## config.mk

```make
export PLATFORM = ihp-sg13g2
export DESIGN_NAME = rr_mux4_arbiter_flat
export DESIGN_NICKNAME = d
export VERILOG_FILES = /design/src/rtl/rr_mux4_if.sv /design/src/rtl/rr_mux4_arbiter.sv /design/src/flat_wrapper.sv
export SDC_FILE = /design/constraint.sdc
export NUM_CORES = 1
export LEC_CHECK = 0
export ABC_CLOCK_PERIOD_IN_PS = 1700
export BUFFER_PORTS_ARGS = -buffer_cell sg13g2_buf_2
export CORE_MARGIN = 22
export CORE_UTILIZATION = 40
export DETAILED_ROUTE_END_ITERATION = 6
export PLACE_DENSITY = 0.67
export SLEW_MARGIN = 20
export SYNTH_ARGS = -nofsm -noshare
export SYNTH_HDL_FRONTEND = slang
export SYNTH_SLANG_ARGS = --single-unit
export TNS_END_PERCENT = 1
```

## constraint.sdc

```tcl
create_clock -name clk -period 1.7 [get_ports clk]
set_clock_uncertainty 0.1 [all_clocks]
set_input_delay 0.425 -clock clk [delete_from_list [all_inputs] [get_ports clk]]
set_output_delay 0.425 -clock clk [all_outputs]
set_load 0.01 [all_outputs]
```

## src/rtl/rr_mux4_if.sv

```systemverilog
// Request/data bundle and registered grant/output bundle of the round-robin 4:1 mux arbiter.
// The requester side uses the master modport and the arbiter uses the slave modport.
interface rr_mux4_if #(
    parameter int unsigned WIDTH = 8
);
    logic [3:0]         req;
    logic [4*WIDTH-1:0] data;
    logic [3:0]         gnt;
    logic [1:0]         sel;
    logic               busy;
    logic [WIDTH-1:0]   y;
    logic               y_valid;

    modport master (
        output req, data,
        input  gnt, sel, busy, y, y_valid
    );

    modport slave (
        input  req, data,
        output gnt, sel, busy, y, y_valid
    );
endinterface

```

## src/rtl/rr_mux4_arbiter.sv

```systemverilog
// Round-robin arbiter for four requesters sharing one output lane, with a hold limit
// on ownership and a registered forwarding stage for the owner's data word.
module rr_mux4_arbiter #(
    parameter int unsigned WIDTH    = 8,
    parameter int unsigned HOLD_MAX = 4
) (
    input  logic       clk,
    input  logic       rst_n,
    rr_mux4_if.slave   bus
);
    localparam int unsigned N  = 4;
    localparam int unsigned HW = (HOLD_MAX > 1) ? $clog2(HOLD_MAX) : 1;
    localparam logic [HW-1:0] HOLD_LAST = HW'(HOLD_MAX - 1);

    typedef enum logic {IDLE = 1'b0, GRANT = 1'b1} state_t;

    state_t           state_q, state_d;
    logic [1:0]       ptr_q, ptr_d;
    logic [HW-1:0]    hold_q, hold_d;
    logic [1:0]       owner_d;
    logic [3:0]       gnt_q, gnt_d;
    logic [1:0]       sel_q, sel_d;
    logic             busy_q, busy_d;
    logic [WIDTH-1:0] y_q, y_d;
    logic             y_valid_q, y_valid_d;
    logic [3:0]       others;
    logic [2:0]       pk;
    logic [WIDTH-1:0] word [N];

    // First requesting channel at or after start (mod 4); returns {found, index}.
    function automatic logic [2:0] pick(input logic [3:0] r, input logic [1:0] start);
        logic [2:0] res;
        logic [1:0] idx;
        res = 3'b000;
        for (int k = 3; k >= 0; k--) begin
            idx = start + 2'(k);
            if (r[idx]) res = {1'b1, idx};
        end
        return res;
    endfunction

    // State register plus the registered outputs.
    always_ff @(posedge clk or negedge rst_n) begin
        if (!rst_n) begin
            state_q   <= IDLE;
            ptr_q     <= 2'd0;
            hold_q    <= '0;
            gnt_q     <= 4'b0000;
            sel_q     <= 2'd0;
            busy_q    <= 1'b0;
            y_q       <= '0;
            y_valid_q <= 1'b0;
        end else begin
            state_q   <= state_d;
            ptr_q     <= ptr_d;
            hold_q    <= hold_d;
            gnt_q     <= gnt_d;
            sel_q     <= sel_d;
            busy_q    <= busy_d;
            y_q       <= y_d;
            y_valid_q <= y_valid_d;
        end
    end

    // Next owner, priority pointer and hold counter; sel_q is the current owner while granting.
    always_comb begin
        state_d = state_q;
        ptr_d   = ptr_q;
        hold_d  = hold_q;
        owner_d = sel_q;
        others  = bus.req & ~(4'b0001 << sel_q);
        pk      = 3'b000;
        unique case (state_q)
            IDLE: begin
                pk = pick(bus.req, ptr_q);
                if (pk[2]) begin
                    state_d = GRANT;
                    owner_d = pk[1:0];
                    hold_d  = '0;
                end
            end
            GRANT: begin
                if (!bus.req[sel_q]) begin
                    ptr_d  = sel_q + 2'd1;
                    pk     = pick(others, sel_q + 2'd1);
                    hold_d = '0;
                    if (pk[2]) owner_d = pk[1:0];
                    else       state_d = IDLE;
                end else if (hold_q == HOLD_LAST && others != 4'b0000) begin
                    ptr_d   = sel_q + 2'd1;
                    pk      = pick(others, sel_q + 2'd1);
                    owner_d = pk[1:0];
                    hold_d  = '0;
                end else if (hold_q != HOLD_LAST) begin
                    hold_d = hold_q + HW'(1);
                end
            end
        endcase
    end

    // Next values of the registered outputs; y follows the current select, one cycle behind gnt.
    always_comb begin
        for (int i = 0; i < N; i++) begin
            word[i] = bus.data[(N-1-i)*WIDTH +: WIDTH];
        end
        busy_d    = (state_d == GRANT);
        gnt_d     = busy_d ? (4'b0001 << owner_d) : 4'b0000;
        sel_d     = busy_d ? owner_d : sel_q;
        y_d       = word[sel_q];
        y_valid_d = busy_q & bus.req[sel_q];
    end

    assign bus.gnt     = gnt_q;
    assign bus.sel     = sel_q;
    assign bus.busy    = busy_q;
    assign bus.y       = y_q;
    assign bus.y_valid = y_valid_q;
endmodule

```

## src/flat_wrapper.sv

```systemverilog
// flat-port wrapper written by rule: the top's interface ports become plain ports
module rr_mux4_arbiter_flat 
#(
    parameter int unsigned WIDTH    = 8,
    parameter int unsigned HOLD_MAX = 4
)
  (clk, rst_n, bus_req, bus_data, bus_gnt, bus_sel, bus_busy, bus_y, bus_y_valid);
  rr_mux4_if #(.WIDTH(WIDTH)) bus_i ();
  input  logic clk;
  input  logic rst_n;
  input wire logic [$bits(bus_i.req)-1:0] bus_req;
  input wire logic [$bits(bus_i.data)-1:0] bus_data;
  output wire logic [$bits(bus_i.gnt)-1:0] bus_gnt;
  output wire logic [$bits(bus_i.sel)-1:0] bus_sel;
  output wire logic [$bits(bus_i.busy)-1:0] bus_busy;
  output wire logic [$bits(bus_i.y)-1:0] bus_y;
  output wire logic [$bits(bus_i.y_valid)-1:0] bus_y_valid;
  assign bus_i.req = bus_req;
  assign bus_i.data = bus_data;
  assign bus_gnt = bus_i.gnt;
  assign bus_sel = bus_i.sel;
  assign bus_busy = bus_i.busy;
  assign bus_y = bus_i.y;
  assign bus_y_valid = bus_i.y_valid;
  rr_mux4_arbiter #(.WIDTH(WIDTH), .HOLD_MAX(HOLD_MAX)) u_core (.clk(clk), .rst_n(rst_n), .bus(bus_i));
endmodule
```

==> flow_summary.json, run 1 <==
{
  "start_util_pct": 41.9,
  "critPathMaxFanout": 7,
  "cts_buffers": 5,
  "routed_wirelength_um": 5220,
  "final_area_um2": 2810,
  "period_needed_ns": 1.41,
  "hold_path_class": "reg -> reg",
  "synth_top_area_share_pct": 43.4,
  "grt_max_degree": 9,
  "rsz0062_at_grt": "no",
  "crit_chain": "buf_2, buf_1, or2_1, o21ai_1, a221oi_1, a221oi_1, a21oi_2, and3_1",
  "holdBufCountCts": 0,
  "drc_errors": 0,
  "ctsResizeCount": 0,
  "utilization_pct": 52.2,
  "antenna_cells": 0,
  "antenna_found_initial": 0,
  "finalNetCount": 227,
  "synth_seq_cells": 20,
  "fmax_ghz": 0.710,
  "cp-end-kind": "flop",
  "place_area_um2": 2730,
  "synthSimpleGateAreaFrac_pct": 21.3,
  "taps": 0,
  "synth_comb_area_leader": "simple AND/OR/NAND/NOR gates",
  "yosys_warnings": 1,
  "vias": 1137,
  "dieArea_um2": 14200,
  "ys_types": 28,
  "place_inst": 182,
  "finalNonFillerCells": 187,
  "powerDensity_nw_per_um2": 758,
  "min_period_over_period_pct": 82.8,
  "core_um2": 5380,
  "grt_pass1_vias": 1220,
  "cp_slowest_cell": "a221oi_1",
  "cts_tree": "done",
  "synth_top_area_cell": "dfrbpq_1",
  "synth_area_leaders": "dfrbpq_1 (43%), mux4_1 (14%), mux2_1 (4.0%), o21ai_1 (4.0%), nor3_1 (3.2%)",
  "seq_area_frac_synth_pct": 43.4,
  "slew_headroom_pct": 85.7,
  "dp_hpwl_um": 4530,
  "syn_inst": 123,
  "areaGrowthSynthToFinish_pct": 24.5,
  "path_clk_slew_ns": 0.04,
  "drive_gt1_share_pct": 32.6,
  "grt_overflow": 0,
  "synthMuxAreaShare_pct": 17.5,
  "synth_compound_area_share_pct": 10.9,
  "fin_setup_tns_ns": 0,
  "critPathLaunchType": "primary input",
  "synth_xor_area_share_pct": 0.644,
  "worstPathArrival_ns": 1.37,
  "clkSinkCount": 20,
  "tightest_slew_ns": 0.359,
  "routedWlPerCell_um": 27.9,
  "rows": 19,
  "cts_buffer_depth": 2,
  "dr.pass1.iters": 4,
  "status": "finished clean",
  "vdd_drop_max_mv": 4.88,
  "grt_use_total_pct": 5.11,
  "ioPinCount": 54,
  "cts_max_level": 2,
  "io_buffer_count": 53,
  "first_iter_violations": 110,
  "viasPerCell": 6.08,
  "clk_latency_ns": 0.18,
  "final.fill_count": 307,
  "cap_viol_max_count": 0,
  "clock-root-buffer": "buf_4",
  "die_h_um": 119,
  "grt_pass1_wl_um": 8060,
  "ant_nets": 0,
  "critPathKind": "in -> reg",
  "cp_data_required_time_ns": 1.66,
  "setup_viol": 0,
  "avgSynthCellArea_um2": 18.3,
  "leakage_nw": 178,
  "die_w_um": 119,
  "total_power_mw": 2.13,
  "post-cts-setup-buffers": 0,
  "crit_path_frequent_cell": "a221oi_1",
  "syn-cell-area_um2": 2260,
  "drv_fanout": 0,
  "syn_nets": 161,
  "place.gp.congestion": 0.580,
  "crit_path_max_incr_delay_ns": 0.16,
  "slew_viol_final": 0,
  "hold_viol": 0
}
[stage by stage]
stage,hold slack [ns],worst slack (ns)
after floorplan,0.201,0.308
after global placement,0.214,0.124
after detailed placement,0.230,0.0994
after CTS,0.241,0.298
after global routing,0.252,0.213
final,0.236,0.292
[power breakdown]
group	total (mW)	internal, mW	switching [mW]
Sequential	1.00	0.928	0.0758
Clock	0.201	0.108	0.0927
Combinational	0.924	0.493	0.431
[cell families (layout without fill, tap and decap cells)]
group           Yosys count  after routing
buf+inv                  15             79
mux                      13             13
simple gates             51             51
compound gates           23             23
flops                    20             20
xor+xnor                  1              1
[path summary, 6_finish.rpt]
kind,endpoint,slack (ns),cells after the start,start
min in group asynchronous,u_core.bus.y[4]$_DFF_PN0_,0.35,1,rst_n
setup / recovery,u_core.bus.gnt[3]$_DFF_PN0_,0.29,8,bus_req[3]
max in group asynchronous,u_core.bus.sel[1]$_DFFE_PN0P_,0.79,3,rst_n
setup reg to reg,u_core.bus.gnt[1]$_DFF_PN0_,0.33,7,u_core.bus.sel[1]$_DFFE_PN0P_
hold / removal,u_core.hold_q[0]$_DFFE_PN0P_,0.24,1,u_core.hold_q[0]$_DFFE_PN0P_
hold reg to reg,u_core.hold_q[0]$_DFFE_PN0P_,0.24,1,u_core.hold_q[0]$_DFFE_PN0P_
[cell usage in the layout (no fill, tap or decap), types with 2 or more instances in the layout]
cell type / count
buf_4: 5
buf_1: 12
or3_1: 2
nand4_1: 2
and3_1: 4
inv_1: 8
nand2b_1: 3
and2_1: 4
nand2_1: 7
nand3b_1: 3
mux2_1: 5
dfrbpq_1: 20
mux4_1: 8
o21ai_1: 10
nand3_1: 7
a21o_1: 2
nor2b_1: 2
nor2_1: 7
a21oi_1: 5
nor3_1: 8
buf_2: 53
a221oi_1: 4
[routing by layer]
layer   GRT usage [%]  vias up  wire length (um)
Metal4              0        0                46
Metal3           9.14       18              2730
Metal2           11.6      514              2440
Metal5              0        -                 0
Metal1              -      605                 -
[state kept, by name, summed over array words and instances (netlist names)]
| signal | flops |
|---|---|
| u_core.bus.y_valid | 1 |
| u_core.hold_q | 2 |
| u_core.bus.y | 8 |
| u_core.bus.busy | 1 |
| u_core.bus.sel | 2 |
| u_core.ptr_q | 2 |
| u_core.bus.gnt | 4 |
[cell type report]
cell class	instances	area, um2	share of cell area [%]
clock buffer	5	72.6	2.59
timing repair buffer	65	568	20.2
sequential	20	980	34.9
multi-input combinational	88	1140	40.5
inverter	9	50.8	1.81
[cells in the mapped netlist]
cell type,count
a21o_1,2
a21oi_1,5
a21oi_2,1
a221oi_1,4
a22oi_1,1
and2_1,4
and3_1,4
buf_2,3
buf_4,1
buf_8,2
dfrbpq_1,20
inv_1,8
inv_2,1
mux2_1,5
mux4_1,8
nand2_1,7
nand2b_1,3
nand3_1,7
nand3b_1,3
nand4_1,2
nor2_1,7
nor2b_1,2
nor3_1,8
nor3_2,1
o21ai_1,10
or2_1,1
or3_1,2
xnor2_1,1
[worst max-delay path, delay by kind of cell]
kind / cells / cell delay [ns]
AO/OA/AOI/OAI: 4 / 0.46
AND/OR/NAND/NOR: 2 / 0.24
buffers and inverters: 2 / 0.24
Note: power is estimated with default switching activity, not from simulation.
==> inputs of run 2 (changes only) <==
Settings changed: ABC_AREA set to 1, ABC_CLOCK_PERIOD_IN_PS 1700 to 1270, PLACE_DENSITY 0.67 to 0.69.
Clock period 1.7 ns to 1.27 ns, I/O delays scaled along.
==> run 2 against run 1 <==
The flow now finishes with violations (negative setup slack). Synthesized area up 1.5%. Register-to-register slack worse by 0.36 ns. Combinational power up 100%. Critical path type is now reg -> reg. Highest routed layer unchanged.
==> flow_summary.json, run 2 <==
{
  "synth_area_leaders": "dfrbpq_1 (43%), nand2_1 (17%), nand3_1 (6.3%), a22oi_1 (6.2%), nor2_1 (5.1%)",
  "yosys_warnings": 1,
  "io_buffer_count": 53,
  "dr.pass1.iters": 4,
  "holdWs_ns": 0.194,
  "cp_slowest_cell": "dfrbpq_2",
  "synth_common_cells": "nand2_1 (53), dfrbpq_1 (20), nand3_1 (16), nor2_1 (16), a22oi_1 (13)",
  "routedWlPerCell_um": 21.5,
  "cp-end-kind": "flop",
  "grt_pass1_vias": 1333,
  "path_clk_slew_ns": 0.04,
  "finalNetCount": 296,
  "cts_tree": "done",
  "avgSynthCellArea_um2": 13.9,
  "powerDensity_nw_per_um2": 1140,
  "cts_buffers": 5,
  "hold_path_class": "reg -> reg",
  "synth_top_area_cell": "dfrbpq_1",
  "grt_max_degree": 9,
  "routed_wirelength_um": 5500,
  "slew_headroom_pct": 92.8,
  "antenna_cells": 0,
  "crit_path_max_incr_delay_ns": 0.23,
  "grt_pass1_wl_um": 8310,
  "syn-cell-area_um2": 2290,
  "min_path_cells": 2,
  "core_um2": 5410,
  "crit_chain": "buf_8, buf_8, nor2_2, o21ai_1, nand3_1, nor2b_2, nor2_2, nand2_2, nand2_2, nor2b_1",
  "metal4_length_um": 29,
  "cp_data_required_time_ns": 1.23,
  "fmax_ghz": 0.768,
  "pre_cts_ws_ns": -0.136,
  "status": "finished, violations left",
  "syn_inst": 165,
  "final_area_um2": 3130,
  "ys_types": 25,
  "leakage_nw": 160,
  "grt_overflow": 0,
  "worst-path-buf-inv": 2,
  "period_needed_ns": 1.30,
  "antenna_found_initial": 0,
  "synthFlopType": "dfrbpq_1",
  "clkSinkCount": 20,
  "die_h_um": 120,
  "fin_setup_tns_ns": -0.0540,
  "rows": 19,
  "cts_buffer_depth": 2,
  "cts_max_level": 2,
  "clk_latency_ns": 0.18,
  "reg2reg_depth": 10,
  "ioPinCount": 54,
  "cap_viol_max_count": 0,
  "dp_hpwl_um": 4590,
  "yosysMostFrequentCell": "nand2_1",
  "worstPathArrival_ns": 1.26,
  "vdd_drop_max_mv": 7.51,
  "synth_top_area_share_pct": 42.8,
  "tightest_slew_ns": 0.181,
  "synth_seq_cells": 20,
  "clock-root-buffer": "buf_4",
  "die_w_um": 120,
  "failed_checks": "negative setup slack",
  "taps": 0,
  "layout_common_cells": "buf_2 (56), nand2_1 (40), buf_1 (30)",
  "total_power_mw": 3.56,
  "critical_path_depth": 10,
  "critPathMaxFanout": 5,
  "layout_commonest_cell": "buf_2",
  "crit_family": "simple AND/OR/NAND/NOR gates",
  "critPathKind": "reg -> reg",
  "dieArea_um2": 14300,
  "rsz0062_at_grt": "yes",
  "vias": 1296,
  "routed-wl-metal3_um": 2100,
  "syn_nets": 203,
  "dr.max_layer_used": "Metal4",
  "drive_gt1_share_pct": 39.1,
  "final.fill_count": 321,
  "critPathLaunchType": "flop",
  "hold_viol": 0,
  "areaGrowthSynthToFinish_pct": 36.7,
  "seq_area_frac_synth_pct": 42.8,
  "largest_reg_flops": 8,
  "min_period_over_period_pct": 102,
  "slew_viol_final": 0,
  "viasPerCell": 5.06,
  "drc_errors": 0,
  "place_area_um2": 2950,
  "first_iter_violations": 48,
  "setup_viol": 2,
  "drv_fanout": 0,
  "fin_ws_ns": -0.0316,
  "grt_use_total_pct": 5.23,
  "start_util_pct": 42.3,
  "ant_nets": 0,
  "wl_metal2_um": 3380,
  "place.gp.congestion": 0.495
}
==> run 2: changes by cell type after synthesis, moves of 5 or more <==
cell and change:
a22oi_1 +12, mux2_1 -5, mux4_1 -8, nand2_1 +46, nand3_1 +9, nor2_1 +9
nor2_2 +5, nor3_1 -5, o21ai_1 -5
==> run 2: cell families after synthesis <==
group / Yosys count / synth area share (%)
buffers and inverters: 13 / 7.21
AOI/OAI and AO/OA: 24 / 10.7
xor gates and xnor gates: 2 / 1.27
DFF: 20 / 42.8
and+or+nand+nor: 106 / 38.0
==> run 2: worst register-to-register path: cells and delay by family (launching register included) <==
kind                   cells  stage delay (ns)
buffers and inverters      2             0.17
and+or+nand+nor            7             0.56
AOI/OAI and AO/OA          1             0.12
DFF                        1             0.23
==> run 2: repair_timing <==
action                                  in CTS  in global routing
hold buffers                                 0                  0
gates resized for setup                     18                  5
pin swaps                                    7                  7
setup buffers                                3                  0
endpoints found under the setup margin       7                 10
==> run 2: path summary, 6_finish.rpt <==
path | startpoint | end | slack [ns]
max | u_core.bus.sel[0]$_DFFE_PN0P_ | u_core.bus.gnt[3]$_DFF_PN0_ | -0.03
min | u_core.hold_q[1]$_DFFE_PN0P_ | u_core.hold_q[1]$_DFFE_PN0P_ | 0.19
max reg2reg | u_core.bus.sel[0]$_DFFE_PN0P_ | u_core.bus.gnt[3]$_DFF_PN0_ | -0.03
min reg2reg | u_core.hold_q[1]$_DFFE_PN0P_ | u_core.hold_q[1]$_DFFE_PN0P_ | 0.19
max in group asynchronous | rst_n | u_core.bus.gnt[2]$_DFF_PN0_ | 0.56
min in group asynchronous | rst_n | u_core.hold_q[0]$_DFFE_PN0P_ | 0.26
==> run 2: per-stage QoR <==
stage          std cells  utilization (%)
6_report             256             57.8
5_1_grt              256             57.8
4_1_cts              256             57.3
3_5_place_dp         248             54.4
3_3_place_gp         248             54.4
2_1_floorplan        165                -
==> run 2: cell type report <==
class                           count  area (um2)  area share (%)
Sequential cell                    20         985            31.5
Timing Repair Buffer               89         787            25.2
Inverter                           10        76.2            2.43
Multi-Input combinational cell    132        1210            38.6
Clock buffer                        5        72.6            2.32
==> run 2: metal layers <==
metal	GRT usage (%)	up-vias
Metal1	-	746
Metal2	13.9	540
Metal3	7.76	10
Metal4	0	0
Metal5	0	-
==> run 2: power by group <==
part	internal, mW	switching, mW
sequential	1.30	0.132
clock	0.144	0.125
combinational	0.863	0.992
